--- config.mk ---
export PLATFORM = asap7
export DESIGN_NAME = mem_port_arbiter_flat
export DESIGN_NICKNAME = d
export VERILOG_FILES = /design/src/rtl/mem_port_if.sv /design/src/rtl/mem_port_arbiter.sv /design/src/flat_wrapper.sv
export SDC_FILE = /design/constraint.sdc
export NUM_CORES = 1
export LEC_CHECK = 0
export ABC_AREA = 1
export BUFFER_PORTS_ARGS = -buffer_cell BUFx2_ASAP7_75t_R
export CAP_MARGIN = 30
export CELL_PAD_IN_SITES_DETAIL_PLACEMENT = 1
export CELL_PAD_IN_SITES_GLOBAL_PLACEMENT = 1
export CORE_ASPECT_RATIO = 1.5
export CORE_MARGIN = 1.2
export CORE_UTILIZATION = 42
export CORNER = TC
export CTS_BUF_LIST = BUFx2_ASAP7_75t_R BUFx4_ASAP7_75t_R BUFx8_ASAP7_75t_R
export CTS_CLUSTER_DIAMETER = 40
export DETAILED_ROUTE_END_ITERATION = 16
export PLACE_DENSITY = 0.84
export REMOVE_ABC_BUFFERS = 1
export SLEW_MARGIN = 15
export SYNTH_ARGS = -nofsm -noshare
export SYNTH_HDL_FRONTEND = slang
export SYNTH_SLANG_ARGS = --single-unit
export TNS_END_PERCENT = 30
--- constraint.sdc ---
# times in ps, capacitances in fF
create_clock -name clk -period 720 [get_ports clk]
set_clock_uncertainty 5 [all_clocks]
set_input_delay 36 -clock clk [delete_from_list [all_inputs] [get_ports clk]]
set_output_delay 36 -clock clk [all_outputs]
set_load 5 [all_outputs]
--- src/rtl/mem_port_if.sv ---
// Bundle of the fetch, load/store and memory-side signals of the shared memory port.
// The slave modport is the arbiter's view; the master modport is the requesters plus the memory.
interface mem_port_if #(parameter int AW = 32);
  logic          if_req;
  logic [AW-1:0] if_addr;
  logic          if_ack;
  logic [31:0]   if_rdata;
  logic          d_req;
  logic          d_we;
  logic [AW-1:0] d_addr;
  logic [31:0]   d_wdata;
  logic          d_ack;
  logic [31:0]   d_rdata;
  logic [AW-1:0] mem_addr;
  logic          mem_we;
  logic [31:0]   mem_wdata;
  logic [31:0]   mem_rdata;

  modport slave (
    input  if_req, if_addr, d_req, d_we, d_addr, d_wdata, mem_rdata,
    output if_ack, if_rdata, d_ack, d_rdata, mem_addr, mem_we, mem_wdata
  );

  modport master (
    output if_req, if_addr, d_req, d_we, d_addr, d_wdata, mem_rdata,
    input  if_ack, if_rdata, d_ack, d_rdata, mem_addr, mem_we, mem_wdata
  );
endinterface

--- src/rtl/mem_port_arbiter.sv ---
// Arbitrates the single unified memory port between fetch and load/store.
// Each access runs IDLE->ISSUE->(WAIT)->RESP. Data has priority, and an aging counter keeps fetch from starving.
module mem_port_arbiter #(
  parameter int AW         = 32,
  parameter int RD_LAT     = 1,
  parameter int STARVE_MAX = 4
) (
  input  logic     clk,
  input  logic     rst,
  mem_port_if.slave bus
);
  localparam int SW = $clog2(STARVE_MAX + 1);
  localparam int CW = (RD_LAT > 1) ? $clog2(RD_LAT) : 1;

  typedef enum logic [1:0] {IDLE, ISSUE, WAIT, RESP} state_e;

  state_e        state_q, state_d;
  logic          own_fetch_q, own_fetch_d;
  logic          we_q, we_d;
  logic [AW-1:0] mem_addr_q, mem_addr_d;
  logic [31:0]   mem_wdata_q, mem_wdata_d;
  logic          mem_we_q, mem_we_d;
  logic [CW-1:0] wait_cnt_q, wait_cnt_d;
  logic [SW-1:0] starve_cnt_q, starve_cnt_d;
  logic          if_ack_q, if_ack_d;
  logic          d_ack_q, d_ack_d;
  logic [31:0]   if_rdata_q, if_rdata_d;
  logic [31:0]   d_rdata_q, d_rdata_d;
  logic          starved;
  logic          fetch_win;

  assign starved   = (starve_cnt_q == SW'(STARVE_MAX));
  assign fetch_win = bus.if_req && (!bus.d_req || starved);

  always_comb begin
    state_d      = state_q;
    own_fetch_d  = own_fetch_q;
    we_d         = we_q;
    mem_addr_d   = mem_addr_q;
    mem_wdata_d  = mem_wdata_q;
    mem_we_d     = 1'b0;
    wait_cnt_d   = wait_cnt_q;
    starve_cnt_d = starve_cnt_q;
    if_ack_d     = 1'b0;
    d_ack_d      = 1'b0;
    if_rdata_d   = if_rdata_q;
    d_rdata_d    = d_rdata_q;
    case (state_q)
      IDLE: begin
        if (bus.if_req || bus.d_req) begin
          state_d     = ISSUE;
          own_fetch_d = fetch_win;
          if (fetch_win) begin
            mem_addr_d   = bus.if_addr;
            we_d         = 1'b0;
            starve_cnt_d = '0;
          end else begin
            mem_addr_d  = bus.d_addr;
            we_d        = bus.d_we;
            mem_wdata_d = bus.d_wdata;
            // Registered so the write strobe is high exactly during ISSUE.
            mem_we_d    = bus.d_we;
            if (bus.if_req && !starved) starve_cnt_d = starve_cnt_q + 1'b1;
          end
        end
      end
      ISSUE: begin
        wait_cnt_d = '0;
        if (we_q) begin
          state_d = RESP;
          d_ack_d = 1'b1;
        end else begin
          state_d = WAIT;
        end
      end
      WAIT: begin
        if (wait_cnt_q == CW'(RD_LAT - 1)) begin
          state_d = RESP;
          if (own_fetch_q) begin
            if_rdata_d = bus.mem_rdata;
            if_ack_d   = 1'b1;
          end else begin
            d_rdata_d = bus.mem_rdata;
            d_ack_d   = 1'b1;
          end
        end else begin
          wait_cnt_d = wait_cnt_q + 1'b1;
        end
      end
      RESP:    state_d = IDLE;
      default: state_d = IDLE;
    endcase
  end

  always_ff @(posedge clk) begin
    if (rst) begin
      state_q      <= IDLE;
      own_fetch_q  <= 1'b1;
      we_q         <= 1'b0;
      mem_addr_q   <= '0;
      mem_wdata_q  <= '0;
      mem_we_q     <= 1'b0;
      wait_cnt_q   <= '0;
      starve_cnt_q <= '0;
      if_ack_q     <= 1'b0;
      d_ack_q      <= 1'b0;
      if_rdata_q   <= '0;
      d_rdata_q    <= '0;
    end else begin
      state_q      <= state_d;
      own_fetch_q  <= own_fetch_d;
      we_q         <= we_d;
      mem_addr_q   <= mem_addr_d;
      mem_wdata_q  <= mem_wdata_d;
      mem_we_q     <= mem_we_d;
      wait_cnt_q   <= wait_cnt_d;
      starve_cnt_q <= starve_cnt_d;
      if_ack_q     <= if_ack_d;
      d_ack_q      <= d_ack_d;
      if_rdata_q   <= if_rdata_d;
      d_rdata_q    <= d_rdata_d;
    end
  end

  assign bus.if_ack    = if_ack_q;
  assign bus.if_rdata  = if_rdata_q;
  assign bus.d_ack     = d_ack_q;
  assign bus.d_rdata   = d_rdata_q;
  assign bus.mem_addr  = mem_addr_q;
  assign bus.mem_we    = mem_we_q;
  assign bus.mem_wdata = mem_wdata_q;

  // Requesters must hold their fields while a request is pending and not yet acked.
  a_if_hold: assert property (@(posedge clk) disable iff (rst)
    (bus.if_req && $past(bus.if_req) && !$past(bus.if_ack)) |-> (bus.if_addr == $past(bus.if_addr)));
  a_d_hold: assert property (@(posedge clk) disable iff (rst)
    (bus.d_req && $past(bus.d_req) && !$past(bus.d_ack)) |->
    (bus.d_addr == $past(bus.d_addr) && bus.d_we == $past(bus.d_we) && bus.d_wdata == $past(bus.d_wdata)));
endmodule

--- src/flat_wrapper.sv ---
// flat-port wrapper written by rule: the top's interface ports become plain ports
module mem_port_arbiter_flat 
#(
  parameter int AW         = 32,
  parameter int RD_LAT     = 1,
  parameter int STARVE_MAX = 4
)
  (clk, rst, bus_if_req, bus_if_addr, bus_d_req, bus_d_we, bus_d_addr, bus_d_wdata, bus_mem_rdata, bus_if_ack, bus_if_rdata, bus_d_ack, bus_d_rdata, bus_mem_addr, bus_mem_we, bus_mem_wdata);
  mem_port_if #(.AW(AW)) bus_i ();
  input  logic clk;
  input  logic rst;
  input wire logic [$bits(bus_i.if_req)-1:0] bus_if_req;
  input wire logic [$bits(bus_i.if_addr)-1:0] bus_if_addr;
  input wire logic [$bits(bus_i.d_req)-1:0] bus_d_req;
  input wire logic [$bits(bus_i.d_we)-1:0] bus_d_we;
  input wire logic [$bits(bus_i.d_addr)-1:0] bus_d_addr;
  input wire logic [$bits(bus_i.d_wdata)-1:0] bus_d_wdata;
  input wire logic [$bits(bus_i.mem_rdata)-1:0] bus_mem_rdata;
  output wire logic [$bits(bus_i.if_ack)-1:0] bus_if_ack;
  output wire logic [$bits(bus_i.if_rdata)-1:0] bus_if_rdata;
  output wire logic [$bits(bus_i.d_ack)-1:0] bus_d_ack;
  output wire logic [$bits(bus_i.d_rdata)-1:0] bus_d_rdata;
  output wire logic [$bits(bus_i.mem_addr)-1:0] bus_mem_addr;
  output wire logic [$bits(bus_i.mem_we)-1:0] bus_mem_we;
  output wire logic [$bits(bus_i.mem_wdata)-1:0] bus_mem_wdata;
  assign bus_i.if_req = bus_if_req;
  assign bus_i.if_addr = bus_if_addr;
  assign bus_i.d_req = bus_d_req;
  assign bus_i.d_we = bus_d_we;
  assign bus_i.d_addr = bus_d_addr;
  assign bus_i.d_wdata = bus_d_wdata;
  assign bus_i.mem_rdata = bus_mem_rdata;
  assign bus_if_ack = bus_i.if_ack;
  assign bus_if_rdata = bus_i.if_rdata;
  assign bus_d_ack = bus_i.d_ack;
  assign bus_d_rdata = bus_i.d_rdata;
  assign bus_mem_addr = bus_i.mem_addr;
  assign bus_mem_we = bus_i.mem_we;
  assign bus_mem_wdata = bus_i.mem_wdata;
  mem_port_arbiter #(.AW(AW), .RD_LAT(RD_LAT), .STARVE_MAX(STARVE_MAX)) u_core (.clk(clk), .rst(rst), .bus(bus_i));
endmodule
==> summary.md, run 1 <==
| Metric | Value |
|---|---|
| Result of the run | `finished clean` |
| Uppermost metal layer occupied by signal nets | `M5` |
| Starting density of the core | `0.431` |
| # resized after CTS | `0` |
| Count of distinct cell types in the synthesized netlist | `20` |
| Number of synthesized register bits | `138` |
| Pin count of the biggest net entering global routing | `73` |
| Cell seen most often among critical-path stages | `NOR2x1_ASAP7_75t_R` |
| Post-layout power | `0.626 mW` |
| Min-delay worst type | `in2reg` |
| Startpoint kind of the worst setup timing path | `flip-flop` |
| Overflow left after global routing | `0` |
| Clock Sink Count | `roughly 140` |
| Layout cell share with drive strength beyond 1 | `0.544` |
| TritonCTS clock tree | `done` |
| Count of final hold-check violations | `0` |
| Setup CP Type | `reg2reg` |
| Maximum cell stage delay along the critical path | `90 ps` |
| Average wire per standard cell | `2.30 um` |
| Total Wirelength | `3110 um` |
| Total of buffers placed on input and output ports | `around 260` |
| I/O Pins | `264` |
| Sum of M4 wire segment lengths after detailed routing | `373 um` |
| Global-route usage over all layers | `0.115` |
| Worst min-delay path startpoint | `bus_mem_rdata[25]` |
| Mapped Avg Cell Area | `0.127 sq um` |
| M3 routed WL | `between 1500 and 2000 um` |
| Total power per unit cell area | `4750 nW/um^2` |
| Clock insertion delay at the later pin of the skew report | `78 ps` |
| Cell count of the worst hold path | `3` |
| Maximum clock rate | `2570 MHz` |
| Bufs on Longest Clock Path | `2` |
| Detailed Route Iter0 Violations | `108` |
| Hold Crit Endpoint | `u_core.bus.if_rdata[25]$_SDFFE_PP0P_` |
| Critical path capture point type | `flip-flop` |
| Final weighted congestion in routability-driven placement | `0.550` |
| Portion of the post-synthesis area used by sequential elements | `0.448` |
| Core Region | `208 sq um` |
| Synth Cell Area | `around 90 sq um` |
| Deepest level of the CTS H-tree | `4` |
| Final net count | `1,347` |
| Critical path cell sequence | `AND2x2 > NAND2x2 > AOI21x1 > INVx2 > NOR2x1 > NOR2x1` |
| Portion of the clock cycle consumed by the worst path in the final layout | `0.540` |
| RR Endpoint | `u_core.bus.mem_wdata[8]$_SDFFE_PP0P_` |
| Residual antenna-violating net count after detailed routing | `0` |
| Worst-case hold slack | `4.74 ps` |
| Antenna diodes | `0` |
| Cell with the largest stage delay on the worst path | `INVx2_ASAP7_75t_R` |
| Slack of the worst reg-to-reg path | `332 ps` |
| Final setup violation count | `0` |
| Worst ir drop on vdd | `1.65 mV` |
| Pin slew with the least headroom to its limit | `206 ps` |
| Final number of max-transition violations | `0` |
| Post-synthesis instance total | `709` |
| Global-route wire length before repair | `about 4300 um` |
| DP HPWL | `1670 um` |
| Wire length on M2 | `1110 um` |
| Via Count | `around 8.3k` |
| Slew margin rel. | `0.356` |
| YS warnings | `1` |
| Max Cap Violations | `0` |
| Reg-to-Reg Start | `u_core.state_q[0]$_SDFFE_PP0P_` |
| Clock root buffer master | `BUFx4_ASAP7_75t_R` |
| Shortest clock period the worst path allows after layout | `388 ps` |
| P&R area growth vs syn | `46.8%` |
| DRC violations left | `0` |
| X dimension of the die | `approximately 14 um` |
| Unrepaired setup endpoints after global routing | `false` |
| Setup TNS | `0 ps` |
| Register-to-Register Path Depth | `6` |
| Register clock-pin slew on the reported worst setup and hold paths | `16 ps` |
| Initial DRT Pass Iterations | `3` |
| Data required time at the worst endpoint | `~780 ps` |
| Number of global-route vias before repair | `approximately 8k` |
| Number of buffers inserted during clock tree synthesis | `17` |
| Arrival time at the worst endpoint | `447 ps` |
| Num rows | `65` |
| Via count normalized by instance count | `~6` |
| Cell leakage power | `120 nW` |
| Worst-path fanout max | `35` |
| Height of the die | `20.3 um` |
| DIE AREA | `291 sq um` |
==> placed cells by master, fill, tap and decap left out <==
| cell type | count |
|---|---|
| BUFx2_ASAP7_75t_R | 528 |
| INVx1_ASAP7_75t_R | 139 |
| DFFHQNx1_ASAP7_75t_R | 138 |
| NAND2x1_ASAP7_75t_R | 105 |
| NOR2x1_ASAP7_75t_R | 71 |
| AOI21x1_ASAP7_75t_R | 68 |
| OA211x2_ASAP7_75t_R | 64 |
| OAI21x1_ASAP7_75t_R | 35 |
| AND2x2_ASAP7_75t_R | 35 |
| BUFx8_ASAP7_75t_R | 17 |
| INVx2_ASAP7_75t_R | 7 |
| BUFx3_ASAP7_75t_R | 4 |
| INVx3_ASAP7_75t_R | 2 |
| AO21x1_ASAP7_75t_R | 2 |
| NAND2x2_ASAP7_75t_R | 2 |
| AND3x1_ASAP7_75t_R | 1 |
| XNOR2x2_ASAP7_75t_R | 1 |
| XOR2x2_ASAP7_75t_R | 1 |
| OA21x2_ASAP7_75t_R | 1 |
| BUFx4_ASAP7_75t_R | 1 |
| INVx4_ASAP7_75t_R | 1 |
| INVx5_ASAP7_75t_R | 1 |
| BUFx6f_ASAP7_75t_R | 1 |
==> area by class of cell <==
cell class	instances	area [sq um]
Clock buffer	21	3.30
Clock inverter	9	0.612
Fill cell	1737	76.7
Inverter	141	6.21
Multi-Input combinational cell	386	38.9
Sequential cell	138	40.2
Tap cell	130	3.79
Timing Repair Buffer	530	38.8
==> power by group <==
| group | total (mW) | switching, mW | internal, mW | leakage (nW) |
|---|---|---|---|---|
| registers | 0.266 | 0.0101 | 0.256 | 30.8 |
| clock network | 0.176 | 0.0865 | 0.0898 | 5.00 |
| logic | 0.183 | 0.107 | 0.0758 | 83.8 |
==> stage by stage <==
step / instance area (sq um) / setup slack [ps] / utilization / instances
after CTS: 129 / 341 / 0.617 / 1312
final: 132 / 332 / 0.632 / 1355
after detailed placement: 109 / 302 / 0.522 / 1063
after global routing: 132 / 316 / 0.632 / 1355
after global placement: 109 / 295 / 0.522 / 1063
after floorplan: 85.3 / 51.7 / - / 665
==> how the worst max path moves through the flow <==
stage	start	end	slack (ps)	cells past startpoint
finish	u_core.state_q[0]$_SDFFE_PP0P_	u_core.bus.mem_wdata[8]$_SDFFE_PP0P_	332	6
global route	u_core.state_q[0]$_SDFFE_PP0P_	u_core.bus.mem_wdata[8]$_SDFFE_PP0P_	316	6
CTS	u_core.state_q[0]$_SDFFE_PP0P_	u_core.bus.mem_wdata[28]$_SDFFE_PP0P_	341	6
detailed placement	rst	u_core.bus.if_rdata[24]$_SDFFE_PP0P_	302	5
global placement	rst	u_core.bus.d_rdata[4]$_SDFFE_PP0P_	295	5
floorplan	u_core.state_q[0]$_SDFFE_PP0P_	u_core.bus.mem_wdata[0]$_SDFFE_PP0P_	52	6
==> kinds of logic (layout without fill, tap and decap cells) <==
group           count (synthesis)  in the layout  synth area share
xor+xnor                        2              2           0.00357
simple gates                  214            214             0.210
compound gates                170            170             0.220
flops                         138            138             0.448
buf+inv                       185            701             0.119
==> sequential cells by signal (all words and copies together) (netlist names) <==
| register | count |
|---|---|
| u_core.bus.d_ack | 1 |
| u_core.bus.d_rdata | 32 |
| u_core.bus.if_ack | 1 |
| u_core.bus.if_rdata | 32 |
| u_core.bus.mem_addr | 32 |
| u_core.bus.mem_wdata | 32 |
| u_core.bus.mem_we | 1 |
| u_core.own_fetch_q | 1 |
| u_core.starve_cnt_q | 3 |
| u_core.state_q | 2 |
| u_core.we_q | 1 |
==> Yosys cell counts <==
library cell	n	area [sq um]
AO21x1_ASAP7_75t_R	2	0.175
AOI21x1_ASAP7_75t_R	68	7.93
NAND2x1_ASAP7_75t_R	105	9.19
INVx2_ASAP7_75t_R	1	0.0583
OAI21x1_ASAP7_75t_R	35	4.08
AND3x1_ASAP7_75t_R	1	0.0875
INVx1_ASAP7_75t_R	140	6.12
BUFx6f_ASAP7_75t_R	1	0.146
BUFx2_ASAP7_75t_R	29	2.11
BUFx12f_ASAP7_75t_R	5	1.31
XOR2x2_ASAP7_75t_R	1	0.160
DFFHQNx1_ASAP7_75t_R	138	40.2
AND2x2_ASAP7_75t_R	35	3.06
OA211x2_ASAP7_75t_R	64	7.46
NOR2x1_ASAP7_75t_R	71	6.21
BUFx3_ASAP7_75t_R	5	0.437
OA21x2_ASAP7_75t_R	1	0.102
BUFx4f_ASAP7_75t_R	4	0.467
XNOR2x2_ASAP7_75t_R	1	0.160
NAND2x2_ASAP7_75t_R	2	0.292
==> timing repair <==
item,CTS,global route
hold endpoints to repair,131,60
hold buffers,219,43
setup buffers,0,0
==> per-layer routing <==
metal | up-vias | global-route usage
M5 | 0 | 0.0329
M7 | - | 0
M4 | 103 | 0.0701
M2 | 4415 | 0.232
M3 | 583 | 0.230
M1 | 3196 | -
M6 | 0 | 0
==> critical path: cells and delay by family, from the launching register on <==
kind	cells	cell delay (ps)
simple gates	4	149
flops	1	69
buf+inv	1	90
compound gates	1	42
(Power assumes the default switching activity.)
==> inputs of run 2 (changes only) <==
Settings changed: CORE_UTILIZATION 42 to 39, PLACE_DENSITY 0.84 to 0.79.
Clock period 720 ps to 390 ps, I/O delays scaled along.
==> run 2 against run 1 <==
  * Global-route usage is 0.40 points lower
  * Die area grew 6.6%
  * Largest power group unchanged
  * Critical path depth is 2 higher
==> summary.md, run 2 (synthesized netlist as in run 1, its figures left out) <==
| Metric | Value |
|---|---|
| Result of the run | `finished clean` |
| Clock insertion delay at the later pin of the skew report | `slightly below 80 ps` |
| Post-place instance area | `around 110 sq um` |
| Clock root buffer master | `BUFx4_ASAP7_75t_R` |
| Max Cap Violations | `0` |
| Total power per unit cell area | `about 8400 nW/um^2` |
| Average wire per standard cell | `2.37 um` |
| Cell seen most often among critical-path stages | `AOI21x1_ASAP7_75t_R` |
| Data required time at the worst endpoint | `about 450 ps` |
| Bufs on Longest Clock Path | `2` |
| Num rows | `68` |
| Portion of the clock cycle consumed by the worst path in the final layout | `0.838` |
| Most frequent standard cell in the layout excluding fill and tap cells | `BUFx2_ASAP7_75t_R` |
| Min-delay worst type | `in2reg` |
| TritonCTS clock tree | `done` |
| Global-route wire length before repair | `roughly 4300 um` |
| RR Endpoint | `u_core.bus.mem_addr[27]$_SDFFE_PP0P_` |
| DRC violations left | `0` |
| Via Count | `around 9.1k` |
| Worst-case hold slack | `3.56 ps` |
| CP Buf/Inv Count | `3` |
| M3 routed WL | `between 1500 and 2000 um` |
| Arrival time at the worst endpoint | `just under 400 ps` |
| # resized after CTS | `0` |
| Shortest clock period the worst path allows after layout | `between 300 and 400 ps` |
| Final setup violation count | `0` |
| Unrepaired setup endpoints after global routing | `false` |
| Number of global-route vias before repair | `between 7k and 8k` |
| Sum of M4 wire segment lengths after detailed routing | `414 um` |
| Startpoint kind of the worst setup timing path | `flip-flop` |
| Antenna diodes | `0` |
| Deepest level of the CTS H-tree | `4` |
| X dimension of the die | `between 10 and 15 um` |
| Cell depth of the worst setup path | `8` |
| Global-route usage over all layers | `0.111` |
| Layout cell share with drive strength beyond 1 | `0.597` |
| DP HPWL | `approximately 1700 um` |
| Post-CTS setup-driven buffer insertion count | `0` |
| Wire length on M2 | `1260 um` |
| Pin count of the biggest net entering global routing | `66` |
| Residual antenna-violating net count after detailed routing | `0` |
| Worst ir drop on vdd | `2.94 mV` |
| Top library cells by usage in the layout, fill and taps aside | `684 x BUFx2_ASAP7_75t_R, 139 x INVx1_ASAP7_75t_R, 138 x DFFHQNx1_ASAP7_75t_R, 105 x NAND2x1_ASAP7_75t_R, 71 x NOR2x1_ASAP7_75t_R` |
| Cell with the largest stage delay on the worst path | `DFFHQNx1_ASAP7_75t_R` |
| Setup CP Type | `reg2reg` |
| Cell leakage power | `136 nW` |
| Starting density of the core | `0.397` |
| Top cell family by delay on the critical path | `buffers and inverters` |
| I/O Pins | `264` |
| Slack of the worst reg-to-reg path | `~63 ps` |
| Total Wirelength | `3610 um` |
| P&R area growth vs syn | `60.9%` |
| DIE AREA | `310 sq um` |
| Summed area of non-filler cells in the final layout | `145 sq um` |
| Pre-CTS setup slack | `116 ps` |
| Critical path capture point type | `flip-flop` |
| Total area of sequential cells | `40.2 sq um` |
| Clock Sink Count | `around 140` |
| Area taken by multi-input logic gates | `38.9 sq um` |
| Height of the die | `21.0 um` |
| Maximum clock rate | `3060 MHz` |
| Final weighted congestion in routability-driven placement | `~0.54` |
| Detailed Route Iter0 Violations | `170` |
| Maximum cell stage delay along the critical path | `69 ps` |
| Reg-to-Reg Start | `u_core.state_q[0]$_SDFFE_PP0P_` |
| Register-to-Register Path Depth | `8` |
| Core Region | `226 sq um` |
| Final net count | `1,509` |
| Hold Buf Count CTS | `224` |
| CP startpoint | `u_core.state_q[0]$_SDFFE_PP0P_` |
| Slew margin rel. | `0.499` |
| Initial DRT Pass Iterations | `4` |
| Worst-path fanout max | `65` |
| Via count normalized by instance count | `between 5 and 6` |
| Critical path cell sequence | `AND2x2 > NAND2x2 > AOI21x1 > BUFx6f > AOI21x1 > BUFx2 > AOI21x1 > BUFx2` |
| Pin slew with the least headroom to its limit | `160 ps` |
| Final number of max-transition violations | `0` |
| Total of buffers placed on input and output ports | `around 260` |
| Register clock-pin slew on the reported worst setup and hold paths | `between 15 and 20 ps` |
| Overflow left after global routing | `0` |
| Post-route worst setup slack | `63.3 ps` |
| Count of final hold-check violations | `0` |
| Number of fill cells in the layout | `1,954` |
| Capture point of the critical path | `u_core.bus.mem_addr[27]$_SDFFE_PP0P_` |
| Number of buffers inserted during clock tree synthesis | `17` |
==> run 2: changes by cell type in the layout (fill, tap and decap cells not counted), sizes merged <==
cell	delta
INV	+2
BUF	+161
==> run 2: how the worst min path moves through the flow <==
stage	startpoint	to	cells past startpoint
6_report	bus_mem_rdata[0]	u_core.bus.d_rdata[0]$_SDFFE_PP0P_	4
5_1_grt	bus_mem_rdata[0]	u_core.bus.d_rdata[0]$_SDFFE_PP0P_	4
4_1_cts	bus_d_we	u_core.we_q$_SDFFE_PP0P_	3
3_5_place_dp	bus_if_addr[28]	u_core.bus.mem_addr[28]$_SDFFE_PP0P_	3
3_3_place_gp	bus_if_addr[28]	u_core.bus.mem_addr[28]$_SDFFE_PP0P_	3
2_1_floorplan	rst	u_core.bus.mem_addr[0]$_SDFFE_PP0P_	1
==> run 2: worst reg2reg max path: stages, from the launching register on <==
cell                  delay (ps)
DFFHQNx1_ASAP7_75t_R          69
AND2x2_ASAP7_75t_R            32
NAND2x2_ASAP7_75t_R           10
AOI21x1_ASAP7_75t_R           20
BUFx6f_ASAP7_75t_R            62
AOI21x1_ASAP7_75t_R           51
BUFx2_ASAP7_75t_R             28
AOI21x1_ASAP7_75t_R           13
BUFx2_ASAP7_75t_R             24
==> run 2: per-stage QoR <==
stage               instances  TNS, ps  total power [mW]  utilization
floorplan                 665   -13143             0.705            -
global placement         1073        0             0.782        0.485
detailed placement       1073        0             0.784        0.485
CTS                      1328        0              1.17        0.576
global route             1524        0              1.25        0.639
finish                   1524        0              1.22        0.639
==> run 2: per-layer routing <==
layer	track usage	share of wire
M2	0.227	0.35
M3	0.222	0.51
M4	0.0659	0.11
M5	0.0299	0.026
M6	0	0
M7	0	0
==> run 2: where the power goes <==
part / internal (mW) / switching (mW)
clock: 0.174 / 0.170
sequential: 0.473 / 0.0187
combinational: 0.169 / 0.214
==> run 2: final cells by class <==
type	instances	area share
clock buffer	20	0.0230
clock inverter	11	0.00605
inverter	141	0.0430
multi-input combinational	386	0.269
sequential	138	0.278
tap	136	0.0274
timing repair buffer	692	0.353
==> inputs of run 3 (changes only) <==
Settings changed: CORE_UTILIZATION 39 to 35, PLACE_DENSITY 0.79 to 0.75.
Clock period 390 ps to 300 ps, I/O delays scaled along.
==> run 3 against run 2 <==
  * Count of clock-buffer cells in the layout up 2
  * Worst setup slack worse by 57 ps
  * Final area grew 4.7%
  * Global-route usage shrank 0.87 points
  * Critical path type unchanged
  * Critical endpoint is now u_core.bus.mem_wdata[16]$_SDFFE_PP0P_
  * Largest cell class unchanged
  * Largest power group unchanged
==> summary.md, run 3 (synthesized netlist as in run 1, its figures left out) <==
| Metric | Value |
|---|---|
| Clock root buffer master | `BUFx4_ASAP7_75t_R` |
| Register clock-pin slew on the reported worst setup and hold paths | `roughly 18 ps` |
| DP Cell Count | `1,085` |
| Reg-to-Reg Start | `u_core.state_q[0]$_SDFFE_PP0P_` |
| Net switching share of the total power | `0.326` |
| Overflow left after global routing | `0` |
| Sequential fraction of design power | `0.392` |
| RR Endpoint | `u_core.bus.mem_wdata[16]$_SDFFE_PP0P_` |
| Cell count of the worst hold path | `6` |
| Via count normalized by instance count | `5.98` |
| Total of buffers placed on input and output ports | `~260` |
| I/O Pins | `264` |
| Residual antenna-violating net count after detailed routing | `0` |
| Arrival time at the worst endpoint | `355 ps` |
| Critical path capture point type | `flip-flop` |
| Result of the run | `finished clean` |
| Startpoint kind of the worst setup timing path | `flip-flop` |
| DP HPWL | `1760 um` |
| Bufs on Longest Clock Path | `2` |
| Maximum cell stage delay along the critical path | `67 ps` |
| Via Count | `approximately 9.7k` |
| Slew margin rel. | `0.520` |
| Setup CP Type | `reg2reg` |
| Core Region | `253 sq um` |
| Portion of the clock cycle consumed by the worst path in the final layout | `0.979` |
| Hold Crit Endpoint | `u_core.bus.mem_addr[27]$_SDFFE_PP0P_` |
| Top library cells by usage in the layout, fill and taps aside | `758 x BUFx2_ASAP7_75t_R, 139 x INVx1_ASAP7_75t_R, 138 x DFFHQNx1_ASAP7_75t_R, 105 x NAND2x1_ASAP7_75t_R, 71 x NOR2x1_ASAP7_75t_R` |
| Pin slew with the least headroom to its limit | `154 ps` |
| Total power per unit cell area | `10,800 nW/um^2` |
| Min-delay worst type | `in2reg` |
| Max Cap Violations | `0` |
| Global-route wire length before repair | `4410 um` |
| X dimension of the die | `15.5 um` |
| Register-to-Register Path Depth | `9` |
| Post-place instance area | `roughly 110 sq um` |
| Antenna diodes | `0` |
| Part of the power in combinational logic | `0.321` |
| Post-route worst setup slack | `6.21 ps` |
| Total Wirelength | `3720 um` |
| Worst ir drop on vdd | `3.78 mV` |
| Clock insertion delay at the later pin of the skew report | `around 79 ps` |
| Worst min-delay path startpoint | `bus_d_addr[27]` |
| Internal Dissipation | `1.10 mW` |
| Critical path cell sequence | `AND2x2 > NAND2x2 > AOI21x1 > INVx2 > BUFx10 > NOR2x1 > BUFx2 > NOR2x1 > BUFx2` |
| Shortest clock period the worst path allows after layout | `a little under 300 ps` |
| Final number of max-transition violations | `0` |
| P&R area growth vs syn | `68.5%` |
| Detailed Route Iter0 Violations | `115` |
| Final setup violation count | `0` |
| Final core area utilization | `0.598` |
| Initial DRT Pass Iterations | `4` |
| DRC violations left | `0` |
| Summed area of non-filler cells in the final layout | `151 sq um` |
| Maximum clock rate | `3400 MHz` |
| Starting density of the core | `0.355` |
| DIE AREA | `~340 sq um` |
| Height of the die | `22.0 um` |
| Average wire per standard cell | `2.30 um` |
| Final weighted congestion in routability-driven placement | `0.549` |
| Non-filler cells, final | `approximately 1.6k` |
| Cell with the largest stage delay on the worst path | `DFFHQNx1_ASAP7_75t_R` |
| Num rows | `between 70 and 80` |
| Data required time at the worst endpoint | `361 ps` |
| Layout cell share with drive strength beyond 1 | `0.620` |
| TritonCTS clock tree | `done` |
| Worst-case hold slack | `approximately 4.2 ps` |
| Final net count | `1,591` |
| Global-route usage over all layers | `0.103` |
| Switching power | `0.532 mW` |
| Pin count of the biggest net entering global routing | `66` |
| Slack of the worst reg-to-reg path | `just over 6 ps` |
| Pre-CTS setup slack | `a little under 40 ps` |
| Clock group share of total power | `0.287` |
| Deepest level of the CTS H-tree | `4` |
| Post-layout power | `about 1.6 mW` |
| Worst-path fanout max | `32` |
| Cell leakage power | `144 nW` |
| Count of final hold-check violations | `0` |
| Number of global-route vias before repair | `8,069` |
| Clock Sink Count | `138` |
| Setup TNS | `0 ps` |
| Number of buffers inserted during clock tree synthesis | `17` |
| Most frequent standard cell in the layout excluding fill and tap cells | `BUFx2_ASAP7_75t_R` |
## run 3: cell count changes in the layout (fill, tap and decap cells not counted), moves of 2 or more
cell                change
INVx5_ASAP7_75t_R       -2
BUFx8_ASAP7_75t_R       +2
INVx2_ASAP7_75t_R       -2
BUFx3_ASAP7_75t_R       +7
BUFx10_ASAP7_75t_R      +2
INVx3_ASAP7_75t_R       +3
BUFx2_ASAP7_75t_R      +74
## run 3: worst max path at each step
stage	start	to	slack, ps	depth (start not counted)
floorplan	u_core.state_q[0]$_SDFFE_PP0P_	u_core.bus.mem_wdata[0]$_SDFFE_PP0P_	-368	6
global placement	u_core.state_q[0]$_SDFFE_PP0P_	u_core.bus.if_rdata[17]$_SDFFE_PP0P_	43	5
detailed placement	u_core.state_q[0]$_SDFFE_PP0P_	u_core.bus.if_rdata[7]$_SDFFE_PP0P_	39	5
CTS	u_core.state_q[0]$_SDFFE_PP0P_	u_core.bus.mem_wdata[17]$_SDFFE_PP0P_	19	9
global route	u_core.state_q[0]$_SDFFE_PP0P_	u_core.bus.mem_wdata[4]$_SDFFE_PP0P_	-0.4	9
finish	u_core.state_q[0]$_SDFFE_PP0P_	u_core.bus.mem_wdata[16]$_SDFFE_PP0P_	6	9
## run 3: metal layers
metal / vias to the layer above / global-route usage / wire (um) / part of all wire
M7: - / 0 / 0 / 0
M3: 714 / 0.196 / 1840 / 0.49
M1: 3686 / - / - / -
M2: 5152 / 0.210 / 1300 / 0.35
M5: 0 / 0.0355 / 117 / 0.031
M4: 103 / 0.0638 / 458 / 0.12
M6: 0 / 0 / 0 / 0
## run 3: area by class of cell
type	instances	area, sq um
timing repair buffer	774	57.3
inverter	141	6.21
clock inverter	10	0.802
sequential	138	40.2
multi-input combinational	386	38.9
clock buffer	22	3.67
fill	2155	102
tap	144	4.20
## run 3: power groups by stage
| stage | clock (mW) | combinational, mW | sequential (mW) |
|---|---|---|---|
| 2_1_floorplan | 0 | 0.265 | 0.652 |
| 3_3_place_gp | 0 | 0.365 | 0.654 |
| 3_5_place_dp | 0 | 0.368 | 0.654 |
| 4_1_cts | 0.473 | 0.438 | 0.636 |
| 5_1_grt | 0.489 | 0.544 | 0.640 |
| 6_report | 0.468 | 0.524 | 0.639 |
## run 3: what timing repair did
action	CTS	global route
setup endpoints to repair	0	5
setup buffers	0	4
hold endpoints to repair	135	103
gates resized for setup	0	1
hold buffers	224	270
## run 3: worst max-delay path: cells and delay by family, from the launching register on
family,cells,cell delay [ps]
simple gates,4,81
flops,1,67
compound gates,1,18
buf+inv,4,90
